File: src/rtl/instr_fetch_if.sv
// Fetch-stage bus: instruction-memory request/response plus the decode-side instruction port.
// The fetch stage connects through the master modport; memory and decode use slave.
interface instr_fetch_if;
   logic        imem_req_valid;
   logic        imem_req_ready;
   logic [14:0] imem_req_addr;
   logic        imem_rsp_valid;
   logic [18:0] imem_rsp_data;
   logic        instr_valid;
   logic        instr_ready;
   logic [18:0] instruction;
   logic [18:0] pc;
   logic        branch_taken;
   logic [18:0] next_pc;

   modport master (
      output imem_req_valid, imem_req_addr, instr_valid, instruction, pc,
      input  imem_req_ready, imem_rsp_valid, imem_rsp_data, instr_ready, branch_taken, next_pc
   );

   modport slave (
      input  imem_req_valid, imem_req_addr, instr_valid, instruction, pc,
      output imem_req_ready, imem_rsp_valid, imem_rsp_data, instr_ready, branch_taken, next_pc
   );
endinterface

File: src/rtl/instr_fetch.sv
// Instruction fetch: credit-limited in-order prefetch into a small FIFO, with branch redirect.
// Define FETCH_BYPASS_EN to forward a response straight to the outputs while the FIFO is empty.
module instr_fetch #(
   parameter logic [14:0] RESET_PC  = 15'h0000,
   parameter int unsigned BUF_DEPTH = 2
) (
   input logic           clk,
   input logic           rst,
   instr_fetch_if.master bus
);
   localparam int unsigned PtrW = $clog2(BUF_DEPTH);
   localparam int unsigned CntW = PtrW + 1;
   localparam int unsigned SumW = CntW + 1;

   typedef enum logic [1:0] {StIdle, StFetch, StDrain} state_e;

   state_e          state_q, state_d;
   logic [14:0]     fetch_pc_q, fetch_pc_d;
   logic [CntW-1:0] inflight_q, inflight_d;
   logic [CntW-1:0] drop_q, drop_d;
   logic [CntW-1:0] occ_q, occ_d;
   logic            pend_q, pend_d;
   logic            stale_q, stale_d;
   logic [14:0]     pend_addr_q;
   logic [PtrW-1:0] wr_ptr_q, rd_ptr_q;
   logic [18:0]     buf_data_q [BUF_DEPTH];
   logic [14:0]     buf_addr_q [BUF_DEPTH];

   logic            head_valid, redirect, pop, fifo_pop, push;
   logic            rsp_keep, rsp_drop, new_req, hs, credit_ok;
   logic [14:0]     rsp_addr;
   logic [SumW-1:0] credit_used, outstanding;
   logic            unused_np;

   assign unused_np  = ^bus.next_pc[18:15];
   assign head_valid = (occ_q != '0);
   // Kept requests are consecutive, so the oldest one sits inflight words behind fetch_pc.
   assign rsp_addr   = fetch_pc_q - 15'(inflight_q);
   assign rsp_keep   = bus.imem_rsp_valid && (drop_q == '0);
   assign rsp_drop   = bus.imem_rsp_valid && (drop_q != '0);
   assign pop        = bus.instr_valid && bus.instr_ready;
   assign redirect   = pop && bus.branch_taken;
   assign fifo_pop   = head_valid && bus.instr_ready && !redirect;

`ifdef FETCH_BYPASS_EN
   logic bypass;
   assign bypass          = !head_valid && rsp_keep;
   assign bus.instr_valid = head_valid || bypass;
   assign bus.instruction = head_valid ? buf_data_q[rd_ptr_q] : (bypass ? bus.imem_rsp_data : '0);
   assign bus.pc          = {4'b0, head_valid ? buf_addr_q[rd_ptr_q] : (bypass ? rsp_addr : '0)};
   assign push            = rsp_keep && !redirect && !(bypass && bus.instr_ready);
`else
   assign bus.instr_valid = head_valid;
   assign bus.instruction = head_valid ? buf_data_q[rd_ptr_q] : '0;
   assign bus.pc          = {4'b0, head_valid ? buf_addr_q[rd_ptr_q] : 15'h0};
   assign push            = rsp_keep && !redirect;
`endif

   // A word consumed this cycle frees its credit immediately to sustain one fetch per cycle.
   assign credit_used = SumW'(inflight_q) + SumW'(occ_q) - SumW'(pop);
   assign credit_ok   = credit_used < SumW'(BUF_DEPTH);
   assign new_req     = (state_q == StFetch) && !pend_q && credit_ok && !redirect;

   assign bus.imem_req_valid = pend_q || new_req;
   assign bus.imem_req_addr  = pend_q ? pend_addr_q : fetch_pc_q;
   assign hs                 = bus.imem_req_valid && bus.imem_req_ready;
   assign outstanding = SumW'(drop_q) + SumW'(inflight_q) + SumW'(hs) - SumW'(bus.imem_rsp_valid);

   always_comb begin
      state_d    = state_q;
      fetch_pc_d = fetch_pc_q;
      pend_d     = bus.imem_req_valid && !bus.imem_req_ready;
      stale_d    = stale_q && !hs;
      inflight_d = inflight_q + CntW'(hs && !stale_q) - CntW'(rsp_keep);
      drop_d     = drop_q + CntW'(hs && stale_q) - CntW'(rsp_drop);
      occ_d      = occ_q + CntW'(push) - CntW'(fifo_pop);
      if (hs && !stale_q) begin
         fetch_pc_d = fetch_pc_q + 15'd1;
      end
      if (redirect) begin
         // A request still waiting for acceptance becomes stale and is dropped once accepted.
         fetch_pc_d = bus.next_pc[14:0];
         inflight_d = '0;
         drop_d     = CntW'(outstanding);
         stale_d    = pend_d;
         occ_d      = '0;
      end
      unique case (state_q)
         StIdle:  state_d = StFetch;
         StFetch: if (redirect && ((outstanding != '0) || pend_d)) state_d = StDrain;
         StDrain: if ((drop_q == '0) && !stale_q) state_d = StFetch;
         default: state_d = StIdle;
      endcase
   end

   always_ff @(posedge clk) begin
      if (rst) begin
         state_q     <= StIdle;
         fetch_pc_q  <= RESET_PC;
         inflight_q  <= '0;
         drop_q      <= '0;
         occ_q       <= '0;
         pend_q      <= 1'b0;
         stale_q     <= 1'b0;
         pend_addr_q <= '0;
         wr_ptr_q    <= '0;
         rd_ptr_q    <= '0;
      end else begin
         state_q     <= state_d;
         fetch_pc_q  <= fetch_pc_d;
         inflight_q  <= inflight_d;
         drop_q      <= drop_d;
         occ_q       <= occ_d;
         pend_q      <= pend_d;
         stale_q     <= stale_d;
         pend_addr_q <= bus.imem_req_addr;
         if (redirect) begin
            wr_ptr_q <= '0;
            rd_ptr_q <= '0;
         end else begin
            if (push)     wr_ptr_q <= wr_ptr_q + PtrW'(1);
            if (fifo_pop) rd_ptr_q <= rd_ptr_q + PtrW'(1);
         end
      end
   end

   always_ff @(posedge clk) begin
      if (push) begin
         buf_data_q[wr_ptr_q] <= bus.imem_rsp_data;
         buf_addr_q[wr_ptr_q] <= rsp_addr;
      end
   end

   assert property (@(posedge clk) disable iff (rst)
      !(push && (occ_q == CntW'(BUF_DEPTH)) && !fifo_pop));
endmodule

File: src/flat_wrapper.sv
// flat-port wrapper written by rule: the top's interface ports become plain ports
module instr_fetch_flat 
#(
   parameter logic [14:0] RESET_PC  = 15'h0000,
   parameter int unsigned BUF_DEPTH = 2
)
  (clk, rst, bus_imem_req_valid, bus_imem_req_addr, bus_instr_valid, bus_instruction, bus_pc, bus_imem_req_ready, bus_imem_rsp_valid, bus_imem_rsp_data, bus_instr_ready, bus_branch_taken, bus_next_pc);
  instr_fetch_if bus_i ();
  input logic clk;
  input logic rst;
  output wire logic [$bits(bus_i.imem_req_valid)-1:0] bus_imem_req_valid;
  output wire logic [$bits(bus_i.imem_req_addr)-1:0] bus_imem_req_addr;
  output wire logic [$bits(bus_i.instr_valid)-1:0] bus_instr_valid;
  output wire logic [$bits(bus_i.instruction)-1:0] bus_instruction;
  output wire logic [$bits(bus_i.pc)-1:0] bus_pc;
  input wire logic [$bits(bus_i.imem_req_ready)-1:0] bus_imem_req_ready;
  input wire logic [$bits(bus_i.imem_rsp_valid)-1:0] bus_imem_rsp_valid;
  input wire logic [$bits(bus_i.imem_rsp_data)-1:0] bus_imem_rsp_data;
  input wire logic [$bits(bus_i.instr_ready)-1:0] bus_instr_ready;
  input wire logic [$bits(bus_i.branch_taken)-1:0] bus_branch_taken;
  input wire logic [$bits(bus_i.next_pc)-1:0] bus_next_pc;
  assign bus_imem_req_valid = bus_i.imem_req_valid;
  assign bus_imem_req_addr = bus_i.imem_req_addr;
  assign bus_instr_valid = bus_i.instr_valid;
  assign bus_instruction = bus_i.instruction;
  assign bus_pc = bus_i.pc;
  assign bus_i.imem_req_ready = bus_imem_req_ready;
  assign bus_i.imem_rsp_valid = bus_imem_rsp_valid;
  assign bus_i.imem_rsp_data = bus_imem_rsp_data;
  assign bus_i.instr_ready = bus_instr_ready;
  assign bus_i.branch_taken = bus_branch_taken;
  assign bus_i.next_pc = bus_next_pc;
  instr_fetch #(.RESET_PC(RESET_PC), .BUF_DEPTH(BUF_DEPTH)) u_core (.clk(clk), .rst(rst), .bus(bus_i));
endmodule
File: config.mk
export PLATFORM = asap7
export DESIGN_NAME = instr_fetch_flat
export DESIGN_NICKNAME = d
export VERILOG_FILES = /design/src/rtl/instr_fetch_if.sv /design/src/rtl/instr_fetch.sv /design/src/flat_wrapper.sv
export SDC_FILE = /design/constraint.sdc
export NUM_CORES = 1
export LEC_CHECK = 0
export CELL_PAD_IN_SITES_DETAIL_PLACEMENT = 0
export CELL_PAD_IN_SITES_GLOBAL_PLACEMENT = 1
export CORE_MARGIN = 1
export CORE_UTILIZATION = 50
export CORNER = BC
export DETAILED_ROUTE_END_ITERATION = 10
export DONT_BUFFER_PORTS = 1
export PLACE_DENSITY = 0.84
export SYNTH_ARGS = -nofsm -noshare
export SYNTH_HDL_FRONTEND = slang
export SYNTH_SLANG_ARGS = --single-unit
File: constraint.sdc
# times in ps, capacitances in fF
create_clock -name clk -period 360 [get_ports clk]
set_clock_uncertainty 5 [all_clocks]
set_input_delay 18 -clock clk [delete_from_list [all_inputs] [get_ports clk]]
set_output_delay 18 -clock clk [all_outputs]
set_load 1 [all_outputs]
# Yosys cells after proc, flatten, opt, wreduce, memory -nomap -nowiden
# Memory sizes are Yosys's and may differ from the RTL's. A register that Yosys moved wholly into a read port is not among the register bits.
# Cells that the tools add are included.
# op_classes
add_sub_neg	15
n_mux	16
order_cmp	1
reduce_logical	31
eq_ne	4
# op_table
cell	count
15-bit 2-to-1 mux	4
19-bit 2-to-1 mux	1
1-bit logical AND	16
15-bit by 1-bit adder with 15-bit output (second input constant)	1
15-bit by 2-bit subtractor with 15-bit output	1
1-bit 2-to-1 mux	7
2-bit by 1-bit adder with 2-bit output	3
2-bit by 2-bit adder with 3-bit output	2
2-bit 2-to-1 mux	3
2-bit one-hot mux with 3 select lines	1
2-bit nonzero test	3
2-bit by 1-bit subtractor with 2-bit output	3
3-bit by 1-bit subtractor with 3-bit output	2
1-bit logical NOT	5
2-bit logical NOT	2
3-bit by 1-bit adder with 3-bit output	1
3-bit by 2-bit < comparator with 1-bit output (second input constant)	1
3-bit nonzero test	1
1-bit adder (second input constant)	2
2-bit by 1-bit == test with 1-bit output (second input constant)	1
2-bit == test (second input constant)	1
1-bit logical OR	2
2-bit by 1-bit != test with 1-bit output (second input constant)	1
2-bit != test (second input constant)	1
other kinds (2)	2
# totals
ff_bits	42
ramBits	68
input_bits	44
memories	2
# memory_table
memory	words	word_bits	read_ports	rd_ports_with_merged_regs	write_ports	line_no	rtl
u_core.buf_data_q	2	19	1	1	1	instr_fetch.sv:26	logic [18:0] buf_data_q [BUF_DEPTH];
u_core.buf_addr_q	2	15	1	1	1	instr_fetch.sv:27	logic [14:0] buf_addr_q [BUF_DEPTH];

# Depth between registers and ports, before layout
# Gate-level depths: netlist of run 1.
# depth
ltp_word	15
depth_mapped	14

# Worst setup path before layout of run 1
# No wires, ideal clock.
# synth_path
path_kind	register to register
startpoint	register u_core.inflight_q[0]
endpoint	register u_core.state_q[1]
required_ps	340.9
period_less_slack_ps	311.0
setup_time_ps	14.1
path_stages_with_launch	15
t_arrival_ps	291.9
n_path_buf	1
slack_ps	49.0
cell_sequence	DFFHQNx1 > BUFx3 > XOR2x2 > OA211x2 > AOI21x1 > AO31x2 > AND2x2 > FAx1 > INVx1 > FAx1 > AND4x1 > OA21x2 > AO21x1 > OR3x1 > AOI21x1
# synth_between
elab_chain_len	14
# synth_rtl
item	line_no	rtl
start: declaration	instr_fetch.sv:19	logic [CntW-1:0] inflight_q, inflight_d;
start signal: assignment	instr_fetch.sv:111	inflight_q <= inflight_d;
2-bit by 2-bit adder with 3-bit output (*)	instr_fetch.sv:60	assign credit_used = SumW'(inflight_q) + SumW'(occ_q) - SumW'(pop);
3-bit by 1-bit subtractor with 3-bit output (*)	instr_fetch.sv:60	
3-bit by 2-bit < comparator with 1-bit output (*)	instr_fetch.sv:61	assign credit_ok = credit_used < SumW'(BUF_DEPTH);
1-bit logical AND (*) (2 in a row)	instr_fetch.sv:62	assign new_req = (state_q == StFetch) && !pend_q && credit_ok && !redirect;
1-bit logical OR (*)	instr_fetch.sv:64	assign bus.imem_req_valid = pend_q || new_req;
net bus_imem_req_valid	flat_wrapper.sv:11	output wire logic [$bits(bus_i.imem_req_valid)-1:0] bus_imem_req_valid;
1-bit logical AND	instr_fetch.sv:66	assign hs = bus.imem_req_valid && bus.imem_req_ready;
3-bit by 1-bit adder with 3-bit output	instr_fetch.sv:67	assign outstanding = SumW'(drop_q) + SumW'(inflight_q) + SumW'(hs) - SumW'(bus.imem_rsp_valid);
3-bit by 1-bit subtractor with 3-bit output	instr_fetch.sv:67	
3-bit nonzero test	instr_fetch.sv:90	StFetch: if (redirect && ((outstanding != '0) || pend_d)) state_d = StDrain;
1-bit logical OR (*)	instr_fetch.sv:90	
1-bit logical AND (*)	instr_fetch.sv:90	
2-bit != test (no line) (*)	--	
2-bit AND reduction (no line) (*)	--	
end signal: assignment	instr_fetch.sv:98	state_q <= StIdle;
end signal: assignment	instr_fetch.sv:109	state_q <= state_d;
end: declaration	instr_fetch.sv:17	state_e state_q, state_d;
# The timed path passes the listed nets; every way through them passes the cells marked *.
# A chain may end at the register's enable or synchronous reset.

# Worst setup path in the final report of run 1
# layout_path
startpoint	register u_core.inflight_q[1]
endpoint	register u_core.state_q[1]
# Same word-level chain as after synthesis.

==> results by group, run 1 <==
Logic synthesis
  – Mapped Avg Cell Area: ~0.13 um2
  – Mapped Cells: between 600 and 700
  – Yosys top cell area share: a little under two fifths
  – Synth Cell Area: ~84 um2
  – Register area share after synthesis: 38.3%
  – Dominant cells by area after synthesis: DFFHQNx1, AND2x2, AO21x1
  – Post-synth cell types: between 40 and 50
  – Synth area leader: DFFHQNx1
  – #FFs+latches synth: 111
  – YS warnings: 1
  – Primary FF master, synth: DFFHQNx1
  – Ys async rst share: 0%

Run
  – Maxcap violations: 0

Critical path
  – Reg2reg start: u_core.inflight_q[1]
  – Worst path depth: 14
  – Max stage delay on crit path: about 50 ps
  – Crit. End Element: flip-flop
  – Max FO, Critical Path: 5
  – Largest delay contributor family on the critical path: compound AO/OA/AOI/OAI gates
  – Buf/Inv on CP: 3
  – Reg2reg end: u_core.state_q[1]
  – Worst path required time: ~400 ps
  – Slowest CP cell: DFFHQNx1
  – Reg2Reg Setup Slack: around 13 ps
  – CP Launch Point: u_core.inflight_q[1]
  – WP data arrival: between 300 and 400 ps
  – Critical path type: flip-flop to flip-flop
  – Reg2Reg Depth: 14
  – Worst setup SP type: flip-flop
  – CP Cell Sequence: INVx1, OA211x2, AOI21x1, AO31x2, AND2x2, FAx1, INVx1, FAx1, AND4x1, OA21x2, AO21x1, OR3x1, AOI21x1, BUFx2

Final layout
  – Share of cells above drive strength 1: around 45%
  – Synthesis-to-layout area growth: 14.4%
  – Most common library cell in the layout ignoring fill and taps: BUFx2
  – NumNets Final: approximately 820
  – Cell area after layout: 96.7 um2
  – FF/Latch Area: between 30 and 40 um2
  – Final core utilization: about three fifths
  – Most frequent cells in the layout: BUFx2, DFFHQNx1, AND2x2, AO21x1, INVx1
  – # diodes: 0
  – # fillers: 895
  – Multi-input logic area: about 45 um2

Power and ir drop
  – Worst VDD drop: ~4700 uV
  – Comb power frac: 40.8%
  – Int Power: ~1.4 mW
  – Switching power: 645 uW
  – Sw Ratio: between 30% and 40%
  – Leak Pwr: between 60 and 70 nW
  – Pwr dens: 20800 nW/um2
  – Clk pwr share: about 17%
  – Part of the power in registers: a little over two fifths

Global routing
  – Total GRT Usage: about 9.0%
  – Largest net degree at the start of global routing: 40
  – Grt M4 use: roughly 2.9%
  – M3 usage in global routing: around 18%
  – Gr busiest metal: M2
  – GRT overflow: 0
  – Vias in the first global route: ~6000
  – M2 GRT Util: between 20% and 30%
  – First-pass GRT wire length: 2.70 mm

Die
  – Starting Density: between 50% and 60%
  – FP Rows: between 40 and 50
  – Die width: between 10 and 15 um
  – Die area: around 220 um2
  – Die Span Y: approximately 15 um
  – Core area: around 160 um2
  – # IOs: 99

Worst hold path
  – Tightest Hold Check Type: primary input to flip-flop
  – Hold worst-path end: u_core.occ_q[0]
  – Worst min-delay path startpoint: bus_branch_taken
  – Hold path cells: 5

STA
  – Fin. Hold Viols: 0
  – Total negative slack: 0 ps
  – RSZ-0062 raised after global routing: false
  – Tcrit/Tclk final: 96.5%
  – Setup violators final: 0
  – Hold Worst Slack: just under 4 ps
  – Slew headroom: around 43%
  – Worst Max-Slew Pin Slew: 184 ps
  – Crit path time final: roughly 350 ps
  – Fmax: between 2000 and 3000 MHz
  – Max Slew Vio Count: 0

Detailed routing
  – Vias: approximately 6100
  – Routed length on M2: approximately 640 um
  – Wire per inst: approximately 1.9 um
  – 1st-iter DRT viols: 192
  – Drt first pass iters: 4
  – Vias per cell: between 6 and 7
  – M4 wire length: roughly 150 um
  – Final ANT Viol Nets: 0
  – Drt drc: 0
  – M3 wire length: 805 um
  – Final Routed Wirelength: 1.65 mm

Place
  – GPL Wtd Cong: between 0.5 and 0.6
  – Port bufs: 0
  – Post-DP HPWL: 1.07 mm
  – DP Area: roughly 84 um2

CTS
  – TritonCTS clock tree: built
  – Total CTS buffers: 9
  – CTS sink cnt: 111
  – Clk slew on worst S/H paths: between 20 and 30 ps
  – H-tree levels: 3
  – Worst-Skew Late Latency: about 52 ps
  – Max Root-Sink Buffers: 2
  – Clock Tree Root: BUFx4

Outcome
  – Status: complete, no violations
## logic make-up (layout without fill, tap and decap cells)
| group | Yosys count | in the layout | synth area share, % |
|---|---|---|---|
| other | 1 | 4 | 0.0518 |
| adder cells (fa/ha/maj) | 3 | 3 | 0.725 |
| XOR/XNOR | 24 | 24 | 4.56 |
| AO/OA/AOI/OAI | 173 | 173 | 21.7 |
| buffers and inverters | 115 | 226 | 8.77 |
| AND/OR/NAND/NOR | 241 | 241 | 25.8 |
| flip-flops | 111 | 111 | 38.3 |
## repair_timing
action,CTS,global route
hold endpoints to repair,64,0
endpoints found under the setup margin,0,1
hold buffers,142,0
resized for setup,0,0
setup buffers,0,1
## worst max-delay path by stage
stage	end
after detailed placement	u_core.state_q[1]
after global routing	u_core.state_q[1]
after floorplan	u_core.state_q[1]
after global placement	u_core.state_q[1]
after CTS	u_core.state_q[1]
final	u_core.state_q[1]
## through the flow
step	total power, mW	cells	worst slack [ps]
4_1_cts	2.01	875	12.6
6_report	2.01	876	12.7
3_3_place_gp	1.60	717	33.6
5_1_grt	2.07	876	2.04
3_5_place_dp	1.61	717	25.4
2_1_floorplan	1.57	671	48.9
## metal layers
layer / part of all wire, % / vias to the layer above
M7: 0 / -
M6: 0 / 0
M5: 3.0 / 0
M4: 9.2 / 51
M3: 49 / 333
M2: 39 / 3264
M1: - / 2428
## state kept, by name (all words and copies together) (netlist names), 2 cells and up, named ones only
signal,count
u_core.occ_q,2
u_core.fetch_pc_q,15
u_core.drop_q,2
u_core.buf_addr_q,30
u_core.state_q,2
u_core.buf_data_q,38
u_core.pend_addr_q,15
u_core.inflight_q,2
## power groups by stage
| stage | registers [mW] | clock network (mW) | logic [mW] |
|---|---|---|---|
| 2_1_floorplan | 0.845 | 0 | 0.729 |
| 3_3_place_gp | 0.870 | 0 | 0.729 |
| 3_5_place_dp | 0.873 | 0 | 0.741 |
| 4_1_cts | 0.852 | 0.341 | 0.813 |
| 5_1_grt | 0.862 | 0.353 | 0.860 |
| 6_report | 0.852 | 0.338 | 0.819 |
## worst min-delay path, stage by stage
cell and delay, ps:
BUFx2 13, OR3x1 11, BUFx2 12, AOI21x1 6, BUFx2 13
## final cells by class
cell class / count / share of cell area, %
Multi-Input combinational cell: 441 / 46.2
Sequential cell: 111 / 33.5
Timing Repair Buffer: 154 / 11.9
Tap cell: 94 / 2.84
Inverter: 56 / 2.56
Clock buffer: 12 / 2.10
Clock inverter: 4 / 0.694
Tie cell: 4 / 0.181
## synth_stat cells (all sizes together) (3+ instances only)
library cell  number
DFFHQN           111
AND2              76
AO21              73
BUF               59
INV               56
NAND2             48
NOR2              45
OA211             42
OR3               23
AND3              22
AOI21             20
XNOR2             20
OA21              19
AND5               9
OR2                8
AND4               5
OAI21              5
XOR2               4
AO221              3
FA                 3
Note: power is estimated with default switching activity, not from simulation.
==> run 2, diff against run 1 <==
- CORE_ASPECT_RATIO: unset -> 0.6
- GPL_TIMING_DRIVEN: unset -> 0
==> run 2 against run 1 <==
Net effect: sequential cell count did not move; critical path type unchanged; critical path depth fell by 1; highest routed layer unchanged; hold slack got worse by 1.2 ps; first-iteration DRC count fell by 23%; sequential share of layout area fell by 0.83 points; final cell count rose by 2.4%; die area rose by 0.76%; non-clock buffer count rose by 43; critical endpoint unchanged; largest power group is now combinational cells.
==> results by group, run 2 (same netlist as run 1, synthesis figures left out) <==
Power and ir drop
  – Leak Pwr: between 60 and 70 nW
  – Worst VDD drop: around 4900 uV
  – Pwr dens: about 20000 nW/um2

Global routing
  – GRT overflow: 0
  – Vias in the first global route: approximately 6000
  – Total GRT Usage: roughly a tenth
  – Largest net degree at the start of global routing: 20
  – First-pass GRT wire length: 3.02 mm

CTS
  – Hold buffer count at cts: about 140
  – Clock Tree Root: BUFx4
  – Clk slew on worst S/H paths: 24 ps
  – Worst-Skew Late Latency: between 50 and 60 ps
  – CTS sink cnt: approximately 110
  – CTS resizes: 0
  – H-tree levels: 3
  – Max Root-Sink Buffers: 2
  – TritonCTS clock tree: built
  – Total CTS buffers: 9
  – Postcts setup bufs: 0

Final layout
  – Biggest register: u_core.buf_data_q
  – Synthesis-to-layout area growth: 17.3%
  – # diodes: 0
  – Share of cells above drive strength 1: between 40% and 50%
  – Number of flip-flops in the largest register: 38
  – NumNets Final: just under 900
  – Most frequent cells in the layout: BUFx2, DFFHQNx1, AND2x2, AO21x1, INVx1
  – Largest regs: u_core.buf_data_q x38, u_core.buf_addr_q x30
  – Most common library cell in the layout ignoring fill and taps: BUFx2

STA
  – Hold Worst Slack: about 2.7 ps
  – Tcrit/Tclk final: between 90% and 100%
  – Fin. Hold Viols: 0
  – Crit path time final: 344 ps
  – Max Slew Vio Count: 0
  – Slew headroom: between 80% and 90%
  – Total negative slack: 0 ps
  – RSZ-0062 raised after global routing: false
  – Worst Max-Slew Pin Slew: about 54 ps
  – Setup violators final: 0
  – Fmax: between 2000 and 3000 MHz

Detailed routing
  – Routed length on M2: approximately 830 um
  – Vias: 6573
  – Final Routed Wirelength: between 1.5 and 2 mm
  – Final ANT Viol Nets: 0
  – Vias per cell: between 7 and 8
  – M4 wire length: 178 um
  – Wire per inst: around 2.1 um
  – M3 wire length: roughly 860 um
  – 1st-iter DRT viols: 148
  – Drt first pass iters: 4
  – Drt drc: 0

Place
  – Post-DP HPWL: between 1 and 1.5 mm
  – Port bufs: 0
  – GPL Wtd Cong: 0.576

Critical path
  – Max FO, Critical Path: 5
  – Critical path type: flip-flop to flip-flop
  – Worst path required time: 398 ps
  – Worst setup SP type: flip-flop
  – Crit. End Element: flip-flop
  – WP data arrival: 383 ps

Die
  – Die Span Y: 12.1 um
  – Die width: approximately 19 um
  – Starting Density: between 50% and 60%
  – Die area: 227 um2
  – FP Rows: 36
  – Core area: approximately 160 um2
  – # IOs: 99

Worst hold path
  – Tightest Hold Check Type: primary input to flip-flop

Run
  – Maxcap violations: 0

Outcome
  – Status: complete, no violations
## run 2: cell types whose count changed in the layout (fill, tap and decap cells not counted), sizes merged
cell and change:
BUF +42, INV +1
## run 2: power breakdown
| part | internal (mW) | switching, mW | leakage, nW |
|---|---|---|---|
| registers | 0.744 | 0.0899 | 17.7 |
| logic | 0.473 | 0.403 | 46.6 |
| clock network | 0.128 | 0.172 | 1.79 |
## run 2: per-layer routing
metal | vias up | part of all wire, % | global-route usage [%]
M7 | - | 0 | 0
M6 | 0 | 0 | 0
M5 | 0 | 2.7 | 2.31
M4 | 60 | 9.3 | 3.51
M3 | 401 | 45 | 18.9
M2 | 3597 | 43 | 26.4
M1 | 2515 | - | -
## run 2: worst paths after layout
check	cells after the start	slack, ps	from	endpoint
max	13	16	u_core.inflight_q[1]	u_core.state_q[1]
min	4	3	bus_instr_ready	flip-flop
max reg2reg	13	16	u_core.inflight_q[1]	u_core.state_q[1]
min reg2reg	2	41	u_core.buf_data_q[1][0]	u_core.buf_data_q[1][0]
## run 2: layout make-up
| type | count | area (um2) |
|---|---|---|
| plain buffers | 59 | 4.93 |
| repair buffers | 138 | 10.1 |
| fillers | 835 | 63.6 |
| clock buffers | 11 | 1.59 |
| clock inverters | 5 | 0.729 |
| multi-input cells | 441 | 44.7 |
| flip-flops and latches | 111 | 32.4 |
| well taps | 72 | 2.10 |
| inverters | 56 | 2.48 |
| tie cells | 4 | 0.175 |
## run 2: through the flow
| stage | area [um2] | utilization (%) | cells | power [mW] | worst slack (ps) |
|---|---|---|---|---|---|
| after floorplan | 84.6 | - | 671 | 1.57 | 48.9 |
| after global placement | 86.7 | 53.3 | 743 | 1.64 | 25.3 |
| after detailed placement | 86.7 | 53.3 | 743 | 1.66 | 19.9 |
| after CTS | 99.0 | 60.9 | 896 | 2.01 | 18.2 |
| after global routing | 99.1 | 60.9 | 897 | 2.07 | 4.06 |
| final | 99.1 | 60.9 | 897 | 2.01 | 15.7 |
## run 2: worst max-delay path, stage by stage (launching register included)
cell and delay [ps]:
DFFHQNx1 52, INVx1 26, OA211x2 37, AOI21x1 14, AO31x2 23, AND2x2 24
FAx1 15, INVx1 14, FAx1 44, AND4x1 21, OA21x2 12, AO21x1 16
OR3x1 23, AOI21x1 9
==> run 3, diff against run 2 <==
- ABC_AREA: unset -> 1
==> run 3 against run 2 <==
Net effect: global-route usage shrank 0.49 points; die area rose by 3.4%; sequential cell count unchanged; critical path depth grew 2; via count is 2.0% lower; synthesized cell count grew 5.2%.
==> results by group, run 3 <==
Critical path
  – Crit. End Element: flip-flop
  – Reg2reg end: u_core.state_q[0]
  – Max FO, Critical Path: 10
  – Worst path required time: about 400 ps
  – Reg2reg start: u_core.occ_q[1]
  – WP data arrival: ~380 ps
  – Worst setup SP type: flip-flop
  – Reg2Reg Setup Slack: 18 ps
  – Reg2Reg Depth: 15
  – Critical path type: flip-flop to flip-flop

Power and ir drop
  – Leak Pwr: between 60 and 70 nW
  – Pwr dens: ~21000 nW/um2
  – Worst VDD drop: between 5000 and 6000 uV
  – Design Power: approximately 2.2 mW

Final layout
  – Final core utilization: around 61%
  – Biggest register: u_core.buf_data_q
  – Most common library cell in the layout ignoring fill and taps: BUFx2
  – # diodes: 0
  – # fillers: 865
  – NumNets Final: between 900 and 1000
  – Synthesis-to-layout area growth: 17.6%
  – Largest regs: u_core.buf_data_q x38, u_core.buf_addr_q x30
  – Share of cells above drive strength 1: between 30 and 40%
  – Final cell count without fillers: about 940
  – Most frequent cells in the layout: BUFx2, DFFHQNx1, AO21x1, NOR2x1, INVx1
  – Number of flip-flops in the largest register: 38

Logic synthesis
  – Post-synth cell types: 30
  – #FFs+latches synth: 111
  – Register area share after synthesis: 36.9%
  – Yosys top cell area share: between 30% and 40%
  – YS warnings: 1
  – Synth area leader: DFFHQNx1
  – Leading cell type by number of instances after synthesis: DFFHQNx1
  – Mapped Avg Cell Area: around 0.12 um2
  – Post-synth top cells: DFFHQNx1, AO21x1, NOR2x1
  – Mapped Cells: around 700
  – Dominant cells by area after synthesis: DFFHQNx1, AO21x1, NOR2x1
  – Synth Cell Area: 87.8 um2
  – Primary FF master, synth: DFFHQNx1
  – Ys async rst share: 0%

Worst hold path
  – Tightest Hold Check Type: primary input to flip-flop
  – Worst min-delay path startpoint: bus_imem_rsp_valid
  – Hold path cells: 5
  – Hold worst-path end: u_core.drop_q[1]

STA
  – Fmax: a little under 3000 MHz
  – Max Slew Vio Count: 0
  – Tcrit/Tclk final: between 90% and 100%
  – Worst Max-Slew Pin Slew: approximately 80 ps
  – Final setup margin: around 18 ps
  – Setup violators final: 0
  – Total negative slack: 0 ps
  – Fin. Hold Viols: 0
  – RSZ-0062 raised after global routing: false
  – Crit path time final: 342 ps
  – Slew headroom: 75.1%

Die
  – FP Rows: 37
  – Die width: about 19 um
  – # IOs: 99
  – Die Span Y: roughly 12 um
  – Die area: 234 um2
  – Core area: about 170 um2
  – Starting Density: roughly half

Global routing
  – Largest net degree at the start of global routing: 21
  – Vias in the first global route: between 6000 and 7000
  – Total GRT Usage: 9.92%
  – GRT overflow: 0
  – First-pass GRT wire length: between 2 and 3 mm

CTS
  – H-tree levels: 3
  – CTS sink cnt: 111
  – Worst-Skew Late Latency: approximately 54 ps
  – Clk slew on worst S/H paths: about 27 ps
  – Max Root-Sink Buffers: 2
  – Total CTS buffers: 9
  – TritonCTS clock tree: built
  – Postcts setup bufs: 0
  – Clock Tree Root: BUFx4

Detailed routing
  – Final Routed Wirelength: roughly 1.9 mm
  – Vias: around 6400
  – Wire per inst: between 1.5 and 2 um
  – 1st-iter DRT viols: 131
  – Drt drc: 0
  – Drt first pass iters: 4
  – Final ANT Viol Nets: 0
  – Vias per cell: just under 7

Place
  – Placed Cells: 780
  – GPL Wtd Cong: between 0.5 and 0.6
  – Post-DP HPWL: 1.35 mm
  – Port bufs: 0
  – Pre-CTS setup slack: approximately 12 ps

Run
  – Maxcap violations: 0

Outcome
  – Status: complete, no violations
[run 3: where the power goes]
group	total [mW]	switching, mW	internal (mW)
sequential	0.846	0.110	0.735
clock	0.333	0.184	0.149
combinational	1.01	0.508	0.501
[run 3: metrics by stage]
stage	area [um2]	hold slack [ps]
floorplan	88.0	15.7
global placement	90.1	16.7
detailed placement	90.1	16.9
CTS	103	0.352
global route	103	0.498
finish	103	0.556
[run 3: what timing repair did]
| item | in CTS | in global routing |
|---|---|---|
| endpoints found under the hold margin | 78 | 1 |
| endpoints found under the setup margin | 0 | 1 |
| resized for setup | 0 | 1 |
| hold buffers | 141 | 1 |
[run 3: area by class of cell]
type	count	area, um2	share of cell area (%)
Multi-Input combinational cell	464	48.1	46.6
Sequential cell	111	32.4	31.3
Timing Repair Buffer	142	10.4	10.0
Buffer	49	3.83	3.71
Inverter	78	3.44	3.33
Tap cell	74	2.16	2.09
Clock buffer	11	1.79	1.74
Clock inverter	5	1.02	0.988
Tie cell	4	0.175	0.169
[run 3: how the worst max path moves through the flow]
stage               startpoint           endpoint  slack (ps)  cells after the start
6_report       u_core.occ_q[1]  u_core.state_q[0]          18                     15
5_1_grt        u_core.occ_q[1]  u_core.state_q[0]         0.5                     15
4_1_cts        u_core.occ_q[0]  u_core.state_q[0]          11                     14
3_5_place_dp   u_core.occ_q[0]  u_core.state_q[0]          12                     14
3_3_place_gp   u_core.occ_q[0]  u_core.state_q[0]          17                     14
2_1_floorplan  u_core.occ_q[0]  u_core.state_q[0]          40                     15
[run 3: logic make-up after synthesis]
group           synth area share (%)
other cells                   0.0498
compound gates                  23.3
xor+xnor                        5.30
flops                           36.9
simple gates                    25.5
fa+ha+maj                      0.697
buf+inv                         8.28
[run 3: routing by layer]
layer  vias up  routed length (um)  part of all wire, %  GRT usage, %
M3         343                 839                   45          18.6
M4          74                 175                  9.4          3.74
M1        2570                   -                    -             -
M5           0                  58                  3.1          1.99
M7           -                   0                    0             0
M6           0                   0                    0             0
M2        3457                 795                   43          24.2
[run 3: critical path, cell delays in order (launching register included)]
cell	delay, ps
DFFHQNx1	42
BUFx6f	17
AND2x4	16
NOR2x2	14
NAND2x2	25
NAND2x1	16
AOI21x1	13
NAND2x1	11
AOI21x1	29
FAx1	19
INVx1	15
FAx1	37
AND4x1	27
NAND2x1	14
AND2x2	20
AOI21x1	7
